===== config.mk =====
export PLATFORM = ihp-sg13g2
export DESIGN_NAME = beepboop_rx_flat
export DESIGN_NICKNAME = d
export VERILOG_FILES = /design/src/rtl/beepboop_pkg.sv /design/src/rtl/beepboop_rx_if.sv /design/src/rtl/beepboop_byte_fifo.sv /design/src/rtl/beepboop_rx.sv /design/src/flat_wrapper.sv
export SDC_FILE = /design/constraint.sdc
export NUM_CORES = 1
export LEC_CHECK = 0
export BUFFER_PORTS_ARGS = -buffer_cell sg13g2_buf_2
export CORE_MARGIN = 22
export CORE_UTILIZATION = 50
export DETAILED_ROUTE_END_ITERATION = 8
export PLACE_DENSITY_LB_ADDON = 0.1
export SLEW_MARGIN = 20
export SYNTH_ARGS = -nofsm -noshare
export SYNTH_HDL_FRONTEND = slang
export SYNTH_SLANG_ARGS = --single-unit

===== constraint.sdc =====
create_clock -name clock -period 2.1 [get_ports clock]
set_input_delay 0.42 -clock clock [delete_from_list [all_inputs] [get_ports clock]]
set_output_delay 0.42 -clock clock [all_outputs]
set_load 0.03 [all_outputs]

===== src/rtl/beepboop_pkg.sv =====
// Shared types and constants for the beepboop serial-ID receiver.
// The signature is stored as a packed string; sig_rom() returns one byte of it by index.
package beepboop_pkg;

    typedef enum logic [1:0] {IDLE, RECV, DONE, ERR} rx_state_t;

    localparam int unsigned FRAME_BITS = 192;
    localparam int unsigned SIG_LEN    = 17;
    localparam logic [8*SIG_LEN-1:0] SIG_STR = "roboclub beepboop";
    localparam logic [7:0] PAD_BYTE = 8'h00;

    // Byte idx of the signature, first character first; PAD_BYTE past its end.
    function automatic logic [7:0] sig_rom(input int unsigned idx);
        if (idx < SIG_LEN) begin
            return SIG_STR[8*(SIG_LEN-1-idx) +: 8];
        end
        return PAD_BYTE;
    endfunction

endpackage


===== src/rtl/beepboop_rx_if.sv =====
// Valid/ready byte stream leaving the receiver.
interface beepboop_rx_if;
    logic [7:0] byte_data;
    logic       byte_valid;
    logic       byte_ready;

    modport master (output byte_data, output byte_valid, input byte_ready);
    modport slave  (input byte_data, input byte_valid, output byte_ready);
endinterface


===== src/rtl/beepboop_byte_fifo.sv =====
// Small synchronous FIFO with no write-to-read bypass.
// A push into a full FIFO is accepted only when a pop frees a slot in the same cycle.
module beepboop_byte_fifo #(
    parameter int unsigned DEPTH = 4,
    parameter int unsigned WIDTH = 8
) (
    input  logic             clock,
    input  logic             reset,
    input  logic             push,
    input  logic [WIDTH-1:0] push_data,
    output logic             full,
    input  logic             pop,
    output logic             empty,
    output logic [WIDTH-1:0] pop_data
);
    localparam int unsigned AW = $clog2(DEPTH);

    logic [WIDTH-1:0] mem_q [DEPTH];
    logic [AW:0]      wr_ptr_q, rd_ptr_q;
    logic             do_push, do_pop;

    assign empty    = (wr_ptr_q == rd_ptr_q);
    assign full     = (wr_ptr_q[AW] != rd_ptr_q[AW]) && (wr_ptr_q[AW-1:0] == rd_ptr_q[AW-1:0]);
    assign do_pop   = pop && !empty;
    assign do_push  = push && (!full || do_pop);
    // Head is forced to zero while empty so stale entries never leak out.
    assign pop_data = empty ? '0 : mem_q[rd_ptr_q[AW-1:0]];

    always_ff @(posedge clock) begin
        if (reset) begin
            wr_ptr_q <= '0;
            rd_ptr_q <= '0;
        end else begin
            if (do_push) wr_ptr_q <= wr_ptr_q + {{AW{1'b0}}, 1'b1};
            if (do_pop)  rd_ptr_q <= rd_ptr_q + {{AW{1'b0}}, 1'b1};
        end
    end

    always_ff @(posedge clock) begin
        if (do_push) mem_q[wr_ptr_q[AW-1:0]] <= push_data;
    end

endmodule


===== src/rtl/beepboop_rx.sv =====
// Deserializes the MSB-first beepboop ID stream into bytes, queues them in a FIFO
// and checks each frame against the signature followed by zero padding.
module beepboop_rx
    import beepboop_pkg::*;
#(
    parameter int unsigned FRAME_BYTES = FRAME_BITS / 8,
    parameter int unsigned SIG_BYTES   = SIG_LEN,
    parameter int unsigned FIFO_DEPTH  = 4
) (
    input  logic          clock,
    input  logic          reset,
    input  logic          ser_bit,
    input  logic          ser_valid,
    beepboop_rx_if.master byte_if,
    output logic [4:0]    byte_count,
    output logic          frame_done,
    output logic          frame_ok,
    output logic          frame_err,
    output logic          overrun
);
    localparam logic [4:0] LAST_COUNT = 5'(FRAME_BYTES);

    rx_state_t  state_q, state_d;
    logic [7:0] shift_q, shift_d;
    logic [2:0] bit_cnt_q, bit_cnt_d;
    logic [4:0] byte_count_q, byte_count_d;
    logic       mismatch_q, mismatch_d;
    logic       frame_ok_q, frame_ok_d;
    logic       frame_err_q, frame_err_d;
    logic       overrun_q;
    logic       push;
    logic [7:0] assembled, expected;
    logic       fifo_full, fifo_empty;
    logic [7:0] fifo_data;

    assign assembled = {shift_q[6:0], ser_bit};
    assign expected  = (32'(byte_count_q) < SIG_BYTES) ? sig_rom(32'(byte_count_q)) : PAD_BYTE;

    always_comb begin
        state_d      = state_q;
        shift_d      = shift_q;
        bit_cnt_d    = bit_cnt_q;
        byte_count_d = byte_count_q;
        mismatch_d   = mismatch_q;
        frame_ok_d   = frame_ok_q;
        frame_err_d  = frame_err_q;
        push         = 1'b0;
        unique case (state_q)
            // DONE lasts one cycle and may start the next frame just like IDLE.
            IDLE, DONE: begin
                state_d = IDLE;
                if (ser_valid) begin
                    state_d      = RECV;
                    shift_d      = {7'b0, ser_bit};
                    bit_cnt_d    = 3'd1;
                    byte_count_d = '0;
                    mismatch_d   = 1'b0;
                    frame_ok_d   = 1'b0;
                    frame_err_d  = 1'b0;
                end
            end
            RECV: begin
                if (ser_valid) begin
                    if (byte_count_q == LAST_COUNT) begin
                        state_d     = ERR;
                        frame_err_d = 1'b1;
                    end else begin
                        shift_d   = assembled;
                        bit_cnt_d = bit_cnt_q + 3'd1;
                        if (bit_cnt_q == 3'd7) begin
                            push         = 1'b1;
                            byte_count_d = byte_count_q + 5'd1;
                            if (assembled != expected) mismatch_d = 1'b1;
                        end
                    end
                end else if (bit_cnt_q != 3'd0 || byte_count_q != LAST_COUNT) begin
                    state_d     = ERR;
                    frame_err_d = 1'b1;
                end else begin
                    state_d    = DONE;
                    frame_ok_d = !mismatch_q;
                end
            end
            ERR: begin
                if (!ser_valid) state_d = IDLE;
            end
            default: state_d = IDLE;
        endcase
    end

    always_ff @(posedge clock) begin
        if (reset) begin
            state_q      <= IDLE;
            shift_q      <= '0;
            bit_cnt_q    <= '0;
            byte_count_q <= '0;
            mismatch_q   <= 1'b0;
            frame_ok_q   <= 1'b0;
            frame_err_q  <= 1'b0;
            overrun_q    <= 1'b0;
        end else begin
            state_q      <= state_d;
            shift_q      <= shift_d;
            bit_cnt_q    <= bit_cnt_d;
            byte_count_q <= byte_count_d;
            mismatch_q   <= mismatch_d;
            frame_ok_q   <= frame_ok_d;
            frame_err_q  <= frame_err_d;
            // A full FIFO only drops the byte when no pop frees a slot this cycle.
            overrun_q    <= overrun_q | (push & fifo_full & ~byte_if.byte_ready);
        end
    end

    beepboop_byte_fifo #(
        .DEPTH(FIFO_DEPTH),
        .WIDTH(8)
    ) u_fifo (
        .clock    (clock),
        .reset    (reset),
        .push     (push),
        .push_data(assembled),
        .full     (fifo_full),
        .pop      (byte_if.byte_ready),
        .empty    (fifo_empty),
        .pop_data (fifo_data)
    );

    assign byte_if.byte_data  = fifo_data;
    assign byte_if.byte_valid = ~fifo_empty;
    assign byte_count         = byte_count_q;
    assign frame_done         = (state_q == DONE);
    assign frame_ok           = frame_ok_q;
    assign frame_err          = frame_err_q;
    assign overrun            = overrun_q;

endmodule

===== src/flat_wrapper.sv =====
// flat-port wrapper written by rule: the top's interface ports become plain ports
module beepboop_rx_flat import beepboop_pkg::*;
#(
    parameter int unsigned FRAME_BYTES = FRAME_BITS / 8,
    parameter int unsigned SIG_BYTES   = SIG_LEN,
    parameter int unsigned FIFO_DEPTH  = 4
)
  (clock, reset, ser_bit, ser_valid, byte_count, frame_done, frame_ok, frame_err, overrun, byte_if_byte_data, byte_if_byte_valid, byte_if_byte_ready);
  beepboop_rx_if byte_if_i ();
  input  logic clock;
  input  logic reset;
  input  logic ser_bit;
  input  logic ser_valid;
  output logic [4:0] byte_count;
  output logic frame_done;
  output logic frame_ok;
  output logic frame_err;
  output logic overrun;
  output wire logic [$bits(byte_if_i.byte_data)-1:0] byte_if_byte_data;
  output wire logic [$bits(byte_if_i.byte_valid)-1:0] byte_if_byte_valid;
  input wire logic [$bits(byte_if_i.byte_ready)-1:0] byte_if_byte_ready;
  assign byte_if_byte_data = byte_if_i.byte_data;
  assign byte_if_byte_valid = byte_if_i.byte_valid;
  assign byte_if_i.byte_ready = byte_if_byte_ready;
  beepboop_rx #(.FRAME_BYTES(FRAME_BYTES), .SIG_BYTES(SIG_BYTES), .FIFO_DEPTH(FIFO_DEPTH)) u_core (.clock(clock), .reset(reset), .ser_bit(ser_bit), .ser_valid(ser_valid), .byte_if(byte_if_i), .byte_count(byte_count), .frame_done(frame_done), .frame_ok(frame_ok), .frame_err(frame_err), .overrun(overrun));
endmodule

===== ihp-sg13g2_excerpts/config.mk =====
# Some lines of ihp-sg13g2/config.mk
# The design's config.mk overrides what is set with ?=.
export DONT_USE_CELLS += \
sg13g2_lgcp_1 \
sg13g2_sighold \
sg13g2_slgcp_1 \
sg13g2_dfrbp_2
export CORE_MARGIN ?= 17.5
export PLACE_DENSITY ?= 0.65
export MIN_ROUTING_LAYER    ?= Metal2
export MAX_ROUTING_LAYER    ?= Metal5

===== ihp-sg13g2_excerpts/tech.lef =====
# Some lines of ihp-sg13g2/lef/sg13g2_tech.lef
LAYER Metal2
  TYPE ROUTING ;
  DIRECTION VERTICAL ;
  PITCH 0.48 ;
  WIDTH 0.20 ;
END Metal2
LAYER Metal3
  TYPE ROUTING ;
  DIRECTION HORIZONTAL ;
  PITCH 0.42 ;
  WIDTH 0.20 ;
END Metal3
LAYER Metal4
  TYPE ROUTING ;
  DIRECTION VERTICAL ;
  PITCH 0.48 ;
  WIDTH 0.20 ;
END Metal4
LAYER Metal5
  TYPE ROUTING ;
  DIRECTION HORIZONTAL ;
  PITCH 0.42 ;
  WIDTH 0.20 ;
END Metal5
# Some lines of ihp-sg13g2/lef/sg13g2_stdcell.lef
SITE CoreSite
  CLASS CORE ;
  SIZE 0.48 BY 3.78 ;
END CoreSite

===== ihp-sg13g2_excerpts/setRC.tcl =====
# Some lines of ihp-sg13g2/setRC.tcl
# kohm/um and pF/um, for estimates until the routed wires are extracted.
set_layer_rc -layer Metal2 -resistance 2.53519E-03 -capacitance 1.69121E-04
set_layer_rc -layer Metal3 -resistance 1.54329E-03 -capacitance 1.82832E-04
set_layer_rc -layer Metal4 -resistance 6.31424E-04 -capacitance 1.66454E-04
set_layer_rc -layer Metal5 -resistance 6.84051E-04 -capacitance 8.57431E-05
set_wire_rc -signal -resistance 2.07259E-03 -capacitance 1.73072E-04
set_wire_rc -clock -resistance 2.48603E-03 -capacitance 1.44812E-04

===== ihp-sg13g2_excerpts/cells.lib =====
/* Excerpt of the cell library that the flow read, with its values unchanged. It holds, for a
   selection of cell families, the type with the most instances after synthesis of run 1. Some cells
   of the worst setup path after synthesis of run 1 are included. Some of that path's arcs have
   their delay table, with only the index points near the path's slews and loads. Of an arc's
   conditions, only those that set its delay on the path are kept. Other cells, attributes and
   tables are omitted. */
/* ihp-sg13g2/lib/sg13g2_stdcell_typ_1p20V_25C.lib */
library (sg13g2_stdcell_typ_1p20V_25C) {
  delay_model : table_lookup;
  capacitive_load_unit (1,pf);
  leakage_power_unit : "1pW";
  time_unit : "1ns";
  voltage_unit : "1V";
  nom_temperature : 25;
  nom_voltage : 1.2;
  operating_conditions (sg13g2_stdcell_typ_1p20V_25C) {
    process : 1;
    temperature : 25;
    voltage : 1.2;
  }
  lu_table_template (TIMING_DELAY_7x7ds1) {
    variable_1 : input_net_transition;
    variable_2 : total_output_net_capacitance;
  }
  cell (sg13g2_a21oi_1) {
    area : 9.072;
    cell_leakage_power : 114.477;
    pin (Y) {
      direction : "output";
      function : "!((A1*A2)+B1)";
    }
    pin (A1) {
      direction : "input";
      capacitance : 0.00301392;
      rise_capacitance : 0.00298592;
      fall_capacitance : 0.00304192;
    }
    pin (A2) {
      direction : "input";
      capacitance : 0.00304949;
      rise_capacitance : 0.00309582;
      fall_capacitance : 0.00300316;
    }
    pin (B1) {
      direction : "input";
      capacitance : 0.00287829;
      rise_capacitance : 0.0029488;
      fall_capacitance : 0.00280779;
    }
  }
  cell (sg13g2_buf_2) {
    area : 9.072;
    pin (X) {
      direction : "output";
      function : "A";
      timing () {
        related_pin : "A";
        timing_sense : positive_unate;
        timing_type : combinational;
        cell_rise (TIMING_DELAY_7x7ds1) {
          index_1 ("0.0186, 0.0966");
          index_2 ("0.001, 0.0468, 0.078");
          values ( \
            "0.0560683, 0.126202, 0.169967", \
            "0.0935084, 0.164723, 0.20844" \
          );
        }
      }
    }
    pin (A) {
      direction : "input";
      capacitance : 0.00261926;
      rise_capacitance : 0.002663;
      fall_capacitance : 0.00257552;
    }
  }
  cell (sg13g2_dfrbpq_1) {
    area : 48.9888;
    cell_leakage_power : 510.516;
    pin (Q) {
      direction : "output";
      function : "IQ";
    }
    pin (CLK) {
      direction : "input";
      capacitance : 0.00276968;
      rise_capacitance : 0.00296935;
      fall_capacitance : 0.00253673;
    }
    pin (D) {
      direction : "input";
      capacitance : 0.00141962;
      rise_capacitance : 0.00140953;
      fall_capacitance : 0.00142972;
    }
    pin (RESET_B) {
      direction : "input";
      capacitance : 0.00508666;
      rise_capacitance : 0.00509659;
      fall_capacitance : 0.00507838;
    }
    ff (IQ,IQN) {
      clear : "RESET_B'";
      clocked_on : "CLK";
      next_state : "D";
    }
  }
  cell (sg13g2_mux2_1) {
    area : 18.144;
    cell_leakage_power : 246.339;
    pin (X) {
      direction : "output";
      function : "(!S*A0)+(S*A1)";
      timing () {
        related_pin : "S";
        timing_sense : negative_unate;
        timing_type : combinational;
        when : "(A0 * !A1)";
        cell_fall (TIMING_DELAY_7x7ds1) {
          index_1 ("0.174, 0.3294, 0.6408");
          index_2 ("0.001, 0.0234, 0.039");
          values ( \
            "0.193266, 0.259153, 0.295551", \
            "0.223782, 0.289763, 0.326061", \
            "0.268417, 0.334422, 0.370815" \
          );
        }
      }
    }
    pin (A0) {
      direction : "input";
      capacitance : 0.00278055;
      rise_capacitance : 0.00282301;
      fall_capacitance : 0.00273808;
    }
    pin (A1) {
      direction : "input";
      capacitance : 0.00288461;
      rise_capacitance : 0.0029269;
      fall_capacitance : 0.00284232;
    }
    pin (S) {
      direction : "input";
      capacitance : 0.00505031;
      rise_capacitance : 0.00509659;
      fall_capacitance : 0.00500403;
    }
  }
  cell (sg13g2_nand2_1) {
    area : 7.2576;
    cell_leakage_power : 81.2456;
    pin (Y) {
      direction : "output";
      function : "!(A*B)";
    }
    pin (A) {
      direction : "input";
      capacitance : 0.00288593;
      rise_capacitance : 0.00292764;
      fall_capacitance : 0.00284422;
    }
    pin (B) {
      direction : "input";
      capacitance : 0.00297812;
      rise_capacitance : 0.00309603;
      fall_capacitance : 0.0028602;
    }
  }
  cell (sg13g2_nand2b_1) {
    area : 9.072;
    pin (Y) {
      direction : "output";
      function : "!(!A_N*B)";
      timing () {
        related_pin : "B";
        timing_sense : negative_unate;
        timing_type : combinational;
        cell_fall (TIMING_DELAY_7x7ds1) {
          index_1 ("0.174, 0.3294, 0.6408");
          index_2 ("0.001, 0.0234");
          values ( \
            "0.0754259, 0.198831", \
            "0.0940075, 0.24977", \
            "0.118875, 0.329258" \
          );
        }
      }
    }
    pin (A_N) {
      direction : "input";
      capacitance : 0.00224218;
      rise_capacitance : 0.0022721;
      fall_capacitance : 0.00221226;
    }
    pin (B) {
      direction : "input";
      capacitance : 0.00302537;
      rise_capacitance : 0.00314371;
      fall_capacitance : 0.00290704;
    }
  }
  cell (sg13g2_nor2_1) {
    area : 7.2576;
    cell_leakage_power : 82.9235;
    pin (Y) {
      direction : "output";
      function : "!(A+B)";
    }
    pin (A) {
      direction : "input";
      capacitance : 0.00304068;
      rise_capacitance : 0.00301218;
      fall_capacitance : 0.00306918;
    }
    pin (B) {
      direction : "input";
      capacitance : 0.00291906;
      rise_capacitance : 0.00299277;
      fall_capacitance : 0.00284534;
    }
  }
  cell (sg13g2_nor2_2) {
    area : 10.8864;
    pin (Y) {
      direction : "output";
      function : "!(A+B)";
      timing () {
        related_pin : "B";
        timing_sense : negative_unate;
        timing_type : combinational;
        cell_rise (TIMING_DELAY_7x7ds1) {
          index_1 ("0.0186, 0.0966, 0.174");
          index_2 ("0.039, 0.0648, 0.108");
          values ( \
            "0.144975, 0.219761, 0.344584", \
            "0.179925, 0.255235, 0.380412", \
            "0.212425, 0.289809, 0.415365" \
          );
        }
      }
    }
    pin (A) {
      direction : "input";
      capacitance : 0.00580332;
      rise_capacitance : 0.0057576;
      fall_capacitance : 0.00584904;
    }
    pin (B) {
      direction : "input";
      capacitance : 0.00560432;
      rise_capacitance : 0.00575112;
      fall_capacitance : 0.00545751;
    }
  }
  cell (sg13g2_nor4_2) {
    area : 21.7728;
    pin (Y) {
      direction : "output";
      function : "!(A+B+C+D)";
      timing () {
        related_pin : "B";
        timing_sense : negative_unate;
        timing_type : combinational;
        cell_rise (TIMING_DELAY_7x7ds1) {
          index_1 ("0.0966, 0.174, 0.3294");
          index_2 ("0.001, 0.0468");
          values ( \
            "0.131772, 0.407908", \
            "0.148284, 0.429142", \
            "0.171035, 0.469407" \
          );
        }
      }
    }
    pin (A) {
      direction : "input";
      capacitance : 0.00575888;
      rise_capacitance : 0.00569235;
      fall_capacitance : 0.0058254;
    }
    pin (B) {
      direction : "input";
      capacitance : 0.00571716;
      rise_capacitance : 0.00569981;
      fall_capacitance : 0.0057345;
    }
    pin (C) {
      direction : "input";
      capacitance : 0.00567206;
      rise_capacitance : 0.00570015;
      fall_capacitance : 0.00564397;
    }
    pin (D) {
      direction : "input";
      capacitance : 0.00553397;
      rise_capacitance : 0.00571868;
      fall_capacitance : 0.00534926;
    }
  }
  cell (sg13g2_o21ai_1) {
    area : 9.072;
    pin (Y) {
      direction : "output";
      function : "!((A1+A2)*B1)";
      timing () {
        related_pin : "B1";
        timing_sense : negative_unate;
        timing_type : combinational;
        when : "(!A1 * A2)";
        cell_fall (TIMING_DELAY_7x7ds1) {
          index_1 ("0.0186, 0.0966");
          index_2 ("0.001, 0.0234, 0.039");
          values ( \
            "0.0305325, 0.125421, 0.189685", \
            "0.0513187, 0.164905, 0.230136" \
          );
        }
      }
    }
    pin (A1) {
      direction : "input";
      capacitance : 0.00337155;
      rise_capacitance : 0.00346418;
      fall_capacitance : 0.00327892;
    }
    pin (A2) {
      direction : "input";
      capacitance : 0.0033406;
      rise_capacitance : 0.00352754;
      fall_capacitance : 0.00315366;
    }
    pin (B1) {
      direction : "input";
      capacitance : 0.00320963;
      rise_capacitance : 0.00329962;
      fall_capacitance : 0.00311964;
    }
  }
}

* The excerpt's cells in the synthesized netlist of run 1
Instances and area:
- dfrbpq_1 | number 61, area 2988.3 sq um
- mux2_1 | number 29, area 526.2 sq um
- nor2_1 | number 27, area 196.0 sq um
- a21oi_1 | number 26, area 235.9 sq um
- nand2_1 | number 22, area 159.7 sq um
- o21ai_1 | number 17, area 154.2 sq um
- nand2b_1 | number 12, area 108.9 sq um
- buf_2 | number 2, area 18.1 sq um
- nor4_2 | number 1, area 21.8 sq um
- nor2_2 | number 1, area 10.9 sq um
- other types (21) | number 106, area 1282.7 sq um
- total | number 304, area 5702.6 sq um

* Slew, load and delay along the worst setup path after synthesis of run 1
No wires, ideal clock.
Launch: kind input port to flip-flop, input arrival 0.4200 ns
Arc by arc:
- buf_2 | arc A->X, edges rise->rise, slew at the input 0.0000 ns, output load 0.0265 pF, arc delay 0.0860 ns
- o21ai_1 | arc B1->Y, edges rise->fall, slew at the input 0.0641 ns, output load 0.0174 pF, arc delay 0.1199 ns
- nor4_2 | arc B->Y, edges fall->rise, slew at the input 0.1201 ns, output load 0.0147 pF, arc delay 0.2200 ns
- nand2b_1 | arc B->Y, edges rise->fall, slew at the input 0.1947 ns, output load 0.0085 pF, arc delay 0.1207 ns
- nor2_2 | arc B->Y, edges fall->rise, slew at the input 0.0817 ns, output load 0.0408 pF, arc delay 0.1784 ns
- mux2_1 | arc S->X, edges rise->fall, slew at the input 0.1857 ns, output load 0.0014 pF, arc delay 0.1968 ns
At the end point: arrival 1.3418 ns, data required time 1.9778 ns, setup slack 0.6359 ns

==> results.toml, run 1 <==
[critical_path]
end_kind = "output port"
slowest_stage = "dfrbpq_1"
worstSetupPathType = "reg2out"
worstSetupStartpointType = "flip-flop"
rrSetupSlack_ns = 0.49
r2r-start = "u_core.byte_count[0]$_SDFFE_PP0P_"
startpoint = "u_core.u_fifo.wr_ptr_q[0]$_SDFFE_PP0P_"
cp_max_fo = 7
crit_required_ns = 1.68
ff2ff_path_depth = 7
cp.depth = 6
crit_family = "simple AND/OR/NAND/NOR gates"
endpoint = "byte_if_byte_data[6]"
path_cells = "xor2_1 > nor2_1 > nand2_1 > buf_1 > and2_1 > buf_2"
reg2reg_to = "u_core.u_fifo.mem_q[3][1]$_DFFE_PP_"
arrival_ns = 1.31
critPathBufInv = 2
max_stage_delay_ns = 0.22

[outcome]
outcome = "finished, violations left"
violations = "max-fanout violations"

[cts]
post_cts.repair.setup_buffers = 0
htreeDepth = 4
clk_latency_ns = 0.32
clock-root-buffer = "buf_4"
numCtsBuffers = 17
clock_path_buffers = 2
cts.sinks = 61
cts_tree = "done"
hold_buffers = 0
clkSlewWorstSetupHoldPaths_ns = 0.03
post_cts_resized = 0

[detailed_routing]
highest_layer = "Metal5"
dr_wl_metal4_um = 220
wl_metal3_um = 3990
dr_total_vias = 2318
drtIter0Drc = 115
vias_per_cell = 5.64
routedWlPerCell_um = 23.0
drc = 0
wirelength_um = 9450
drt-metal2-wl_um = 5230
final_antenna_net_count = 0
first_pass_iters = 4

[pwr]
p_comb_frac = 0.026
internal_power_uw = 2170
clockPowerShare = 0.352
pwr_density_cell_nw_per_um2 = 378
seq_power_share = 0.622
switching_share = 0.148
switchingPower_uw = 377
vdd_drop_max_mv = 4.48
p_leak_uw = 0.318

[global_route]
grt_util_all_layers = 0.0614
grt_max_degree = 17
grt_overflow = 0
grt_pass1_wl_um = 15100
grt_pass1_vias = 2433
antenna_found_initial = 0

[finish]
diodes = 0
syn2layout_area_growth_pct = 18.5
nFillCells = 582
layout-drive-gt1-share = 0.105
nNetsFinal = 415
regArea_um2 = 2990
multi_input_area_um2 = 2500

[placed_design]
pre_cts_ws_ns = 0.451
place_hpwl_um = 7120
gp_congestion = 0.498
numPortBuffers = 22

[sta]
fin_crit_ns = 1.73
tns_ns = 0
rsz0062_at_grt = "false"
setup_viol = 0
maxSlewViolCount = 0
worst_pin_slew_ns = 0.414
setup_ws_ns = 0.369
finalHoldViolations = 0
fmax_mhz = 578
relSlewSlack = 0.835
clock-skew-final_ns = 0.00278
drv_fanout = 1
min_period_over_period = 0.824

[min_path]
worstHoldPathCells = 2
hold_path_class = "in2reg"
worstHoldStart = "reset"

[floorplan]
chipWidth_um = 151
die_h_um = 151
pin_count = 23
rows = 28
core_um2 = 11300
start_util = 0.506
nWellTaps = 0
fp.dieArea_um2 = 22700

[logic_synthesis]
syn_inst = 304
syn_avg_cell_area_um2 = 18.8
ys_seq_elements = 61
ys.warnings.count = 1
syn_area_um2 = 5700
synth.yosys.seq_area_share = 0.524
ys_types = 31
yosys_most_used_dff = "dfrbpq_1"

[job]
maxCapViolCount = 0
placed cells by master, fill, tap and decap left out, types with 11 or more instances in the layout:
master	synthesis	final
nand2_1	22	22
nand2b_1	12	12
nor3_1	11	11
buf_2	2	22
buf_1	12	22
a21oi_1	26	26
dfrbpq_1	61	61
mux2_1	29	29
inv_1	9	12
tiehi	1	61
o21ai_1	17	17
nor2_1	27	27
nand3_1	11	11
buf_8	0	16
power by group through the flow:
stage	combinational, µW	sequential (µW)	clock (µW)
3_3_place_gp	62.4	1600	0
6_report	65.7	1590	899
3_5_place_dp	63.3	1600	0
4_1_cts	63.6	1590	920
2_1_floorplan	45.3	1600	0
5_1_grt	74.0	1590	975
through the flow:
| stage | utilization | power (µW) | hold slack, ns | instance area, µm² | cells |
|---|---|---|---|---|---|
| CTS | 0.599 | 2570 | 0.260 | 6760 | 411 |
| global route | 0.599 | 2640 | 0.259 | 6760 | 411 |
| finish | 0.599 | 2550 | 0.275 | 6760 | 411 |
| detailed placement | 0.563 | 1670 | 0.278 | 6350 | 391 |
| global placement | 0.563 | 1660 | 0.273 | 6350 | 391 |
| floorplan | - | 1650 | 0.262 | 6140 | 364 |
how the worst min path moves through the flow:
| stage | slack (ns) | endpoint |
|---|---|---|
| 3_3_place_gp | 0.27 | u_core.overrun$_SDFF_PP0_ |
| 4_1_cts | 0.26 | u_core.byte_count[0]$_SDFFE_PP0P_ |
| 3_5_place_dp | 0.28 | u_core.overrun$_SDFF_PP0_ |
| 2_1_floorplan | 0.26 | u_core.u_fifo.mem_q[2][3]$_DFFE_PP_ |
| 5_1_grt | 0.26 | u_core.state_q[0]$_SDFFE_PP0P_ |
| 6_report | 0.28 | u_core.byte_count[0]$_SDFFE_PP0P_ |
synth_stat cells (5+ instances only):
cell,n,area share
o21ai_1,17,0.027
inv_1,9,0.0086
nand2b_1,12,0.019
nand2_1,22,0.028
buf_1,12,0.015
and2_1,9,0.014
nor2_1,27,0.034
xor2_1,10,0.025
mux4_1,8,0.053
nor3_1,11,0.017
nand3b_1,5,0.011
dfrbpq_1,61,0.52
nand3_1,11,0.017
nor4_1,7,0.013
mux2_1,29,0.092
a21oi_1,26,0.041
sequential cells by signal, indices dropped and copies added (netlist names), named ones only:
name	count
u_core.u_fifo.wr_ptr_q	3
u_core.u_fifo.mem_q	32
u_core.frame_err	1
u_core.frame_ok	1
u_core.byte_count	5
u_core.bit_cnt_q	3
u_core.mismatch_q	1
u_core.u_fifo.rd_ptr_q	3
u_core.shift_q	7
u_core.overrun	1
u_core.state_q	2
routing by layer:
metal	global-route usage	vias to the layer above
Metal1	-	1265
Metal2	0.160	1015
Metal3	0.0933	36
Metal4	0.000838	2
Metal5	0	-
cells by family (layout without fill, tap and decap cells):
group / after synthesis / in the layout / share of synthesized area
flops: 61 / 61 / 0.524
buf+inv: 27 / 74 / 0.0360
xor+xnor: 14 / 14 / 0.0356
compound gates: 45 / 45 / 0.0725
other cells: 1 / 61 / 0.00127
mux: 37 / 37 / 0.146
simple gates: 119 / 119 / 0.185
layout make-up:
type | count | area share
Sequential cell | 61 | 0.442
Multi-Input combinational cell | 215 | 0.370
Tie cell | 61 | 0.0655
Clock buffer | 17 | 0.0580
Timing Repair Buffer | 44 | 0.0532
Inverter | 10 | 0.00832
Clock inverter | 3 | 0.00242
Note: power is estimated with default switching activity, not from simulation.
==> run 2: changes to the inputs <==
--- a/config.mk
+++ b/config.mk
@@ -5,6 +5,7 @@
 export SDC_FILE = /design/constraint.sdc
 export NUM_CORES = 1
 export LEC_CHECK = 0
+export ABC_AREA = 1
 export BUFFER_PORTS_ARGS = -buffer_cell sg13g2_buf_2
 export CORE_MARGIN = 22
 export CORE_UTILIZATION = 50
==> constraint.sdc (replaced) <==
create_clock -name clock -period 1.6 [get_ports clock]
set_input_delay 0.32 -clock clock [delete_from_list [all_inputs] [get_ports clock]]
set_output_delay 0.32 -clock clock [all_outputs]
set_load 0.03 [all_outputs]
==> run 2 against run 1 <==
The flow still finishes with violations (max-fanout violations). Clock power increased by 31%. Critical path depth is 1 lower. Routed wire length rose by 3.9%. Cell count is 19% higher. Clock skew grew 0.0022 ns. Area after synthesis grew 0.60%. Cell area rose by 1.5%. Synthesized cell count grew 23%. Sequential share of layout area down 0.63 points. Worst setup slack got worse by 0.24 ns. Worst hold slack worse by 0.094 ns. Largest cell class unchanged. Highest routed layer is now Metal4.
==> results.toml, run 2 <==
[finish]
final_common_cell = "tiehi"
diodes = 0
layout.cells.non_filler = 490
final_cell_area_um2 = 6860
final_cell_mix = "61 x tiehi, 60 x dfrbpq_1, 57 x nand2_1"
nNetsFinal = 494
largest_register_ffs = 32
syn2layout_area_growth_pct = 19.5
fin_util = 0.608
nFillCells = 615
layout-drive-gt1-share = 0.124

[critical_path]
crit_required_ns = 1.28
ff2ff_path_depth = 13
rrSetupSlack_ns = 0.20
reg2reg_to = "u_core.mismatch_q$_SDFFE_PP0P_"
cp_max_fo = 8
worstSetupStartpointType = "flip-flop"
end_kind = "output port"
r2r-start = "u_core.byte_count[0]$_SDFFE_PP0P_"
worstSetupPathType = "reg2out"
arrival_ns = 1.16

[logic_synthesis]
ys_types = 28
ys_seq_elements = 61
synth_area_leaders = "dfrbpq_1 52%, nand2_1 7.2%, o21ai_1 6.5%"
synth_top_area_frac = 0.521
syn_avg_cell_area_um2 = 15.3
syn_area_um2 = 5740
ys.warnings.count = 1
yosys_most_used_dff = "dfrbpq_1"
synth.yosys.seq_area_share = 0.521
synth_top_area_cell = "dfrbpq_1"
syn_inst = 375
synth_most_common_cell = "dfrbpq_1"
synth_common_cells = "61 x dfrbpq_1, 57 x nand2_1, 42 x inv_1"

[cts]
clock_path_buffers = 2
htreeDepth = 4
cts_tree = "done"
clock-root-buffer = "buf_4"
clk_latency_ns = 0.33
clkSlewWorstSetupHoldPaths_ns = 0.03
numCtsBuffers = 17
cts.sinks = 61
hold_buffers = 0

[floorplan]
rows = 28
chipWidth_um = 151
start_util = 0.509
core_um2 = 11300
fp.dieArea_um2 = 22800
nWellTaps = 0
pin_count = 23
die_h_um = 151

[global_route]
grt_pass1_wl_um = 16100
antenna_found_initial = 0
grt_overflow = 0
grt_pass1_vias = 2703
grt_max_degree = 17
grt_util_all_layers = 0.0643

[outcome]
outcome = "finished, violations left"
violations = "max-fanout violations"

[placed_design]
place_hpwl_um = 7710
place_inst = 469
numPortBuffers = 22
place_area_um2 = 6430
gp_congestion = 0.493

[detailed_routing]
drtIter0Drc = 123
drc = 0
final_antenna_net_count = 0
routedWlPerCell_um = 20.0
first_pass_iters = 4
wirelength_um = 9810
dr_total_vias = 2692
vias_per_cell = 5.49

[sta]
drv_fanout = 1
relSlewSlack = 0.925
fin_crit_ns = 1.48
worst_pin_slew_ns = 0.189
setup_viol = 0
finalHoldViolations = 0
clock-skew-final_ns = 0.00497
fmax_mhz = 678
tns_ns = 0
rsz0062_at_grt = "false"
min_period_over_period = 0.922
maxSlewViolCount = 0

[job]
maxCapViolCount = 0

[pwr]
p_leak_uw = 0.306
pwr_density_cell_nw_per_um2 = 519
vdd_drop_max_mv = 7.66

[min_path]
worstHoldPathCells = 2
holdPathEnd = "u_core.frame_ok$_SDFFE_PP0P_"
worstHoldStart = "reset"
hold_path_class = "in2reg"
-- run 2: cell families after synthesis --
family,after synthesis,share of synthesized area
other,1,0.00127
multiplexers,8,0.0253
flip-flops,61,0.521
XOR/XNOR,8,0.0202
buffers and inverters,54,0.0626
AND/OR/NAND/NOR,162,0.239
AO/OA/AOI/OAI,81,0.131
-- run 2: through the flow --
step	power, µW	hold slack [ns]	setup WS, ns
floorplan	2330	0.266	0.244
global placement	2390	0.277	0.239
detailed placement	2390	0.281	0.192
CTS	3580	0.175	0.0343
global route	3680	0.171	0.0222
finish	3560	0.181	0.125
-- run 2: final cells by class --
type                       instances  area (µm²)  area share
clock inverter                     3        16.3     0.00238
tie                               61         443      0.0646
multi-input combinational        259        2390       0.348
timing repair buffer              46         392      0.0571
inverter                          43         240      0.0349
clock buffer                      17         392      0.0571
sequential                        61        2990       0.436
-- run 2: per-layer routing --
layer | vias up | GRT usage | wire length (µm)
Metal3 | 37 | 0.0979 | 4190
Metal1 | 1458 | - | -
Metal5 | - | 0 | 0
Metal4 | 0 | 0.00313 | 270
Metal2 | 1197 | 0.165 | 5350
-- run 2: worst max-delay path by stage --
stage | endpoint | startpoint | cells past startpoint
global route | byte_if_byte_data[2] | flip-flop | 5
finish | byte_if_byte_data[7] | flip-flop | 5
CTS | byte_if_byte_data[3] | u_core.u_fifo.wr_ptr_q[0]$_SDFFE_PP0P_ | 6
detailed placement | byte_if_byte_data[3] | u_core.u_fifo.wr_ptr_q[1]$_SDFFE_PP0P_ | 6
global placement | u_core.u_fifo.mem_q[0][3]$_DFFE_PP_ | ser_valid | 8
floorplan | u_core.u_fifo.mem_q[0][1]$_DFFE_PP_ | u_core.byte_count[1]$_SDFFE_PP0P_ | 10
-- run 2: worst max-delay path, stage by stage (launching register included) --
cell      delay, ns
dfrbpq_1       0.24
buf_2          0.17
mux2_1         0.18
a22oi_1        0.08
nor2_1         0.05
buf_2          0.11
-- run 2: repair_timing --
| item | 4_1_cts | 5_1_grt |
|---|---|---|
| setup endpoints to repair | 7 | 8 |
| gates resized for setup | 3 | 2 |
| pin swaps | 0 | 1 |
| setup buffers | 0 | 1 |
-- run 2: power by group --
group	total (µW)	internal [µW]	switching [µW]
Combinational	249	79.4	170
Clock	1180	757	426
Sequential	2130	2110	17.8
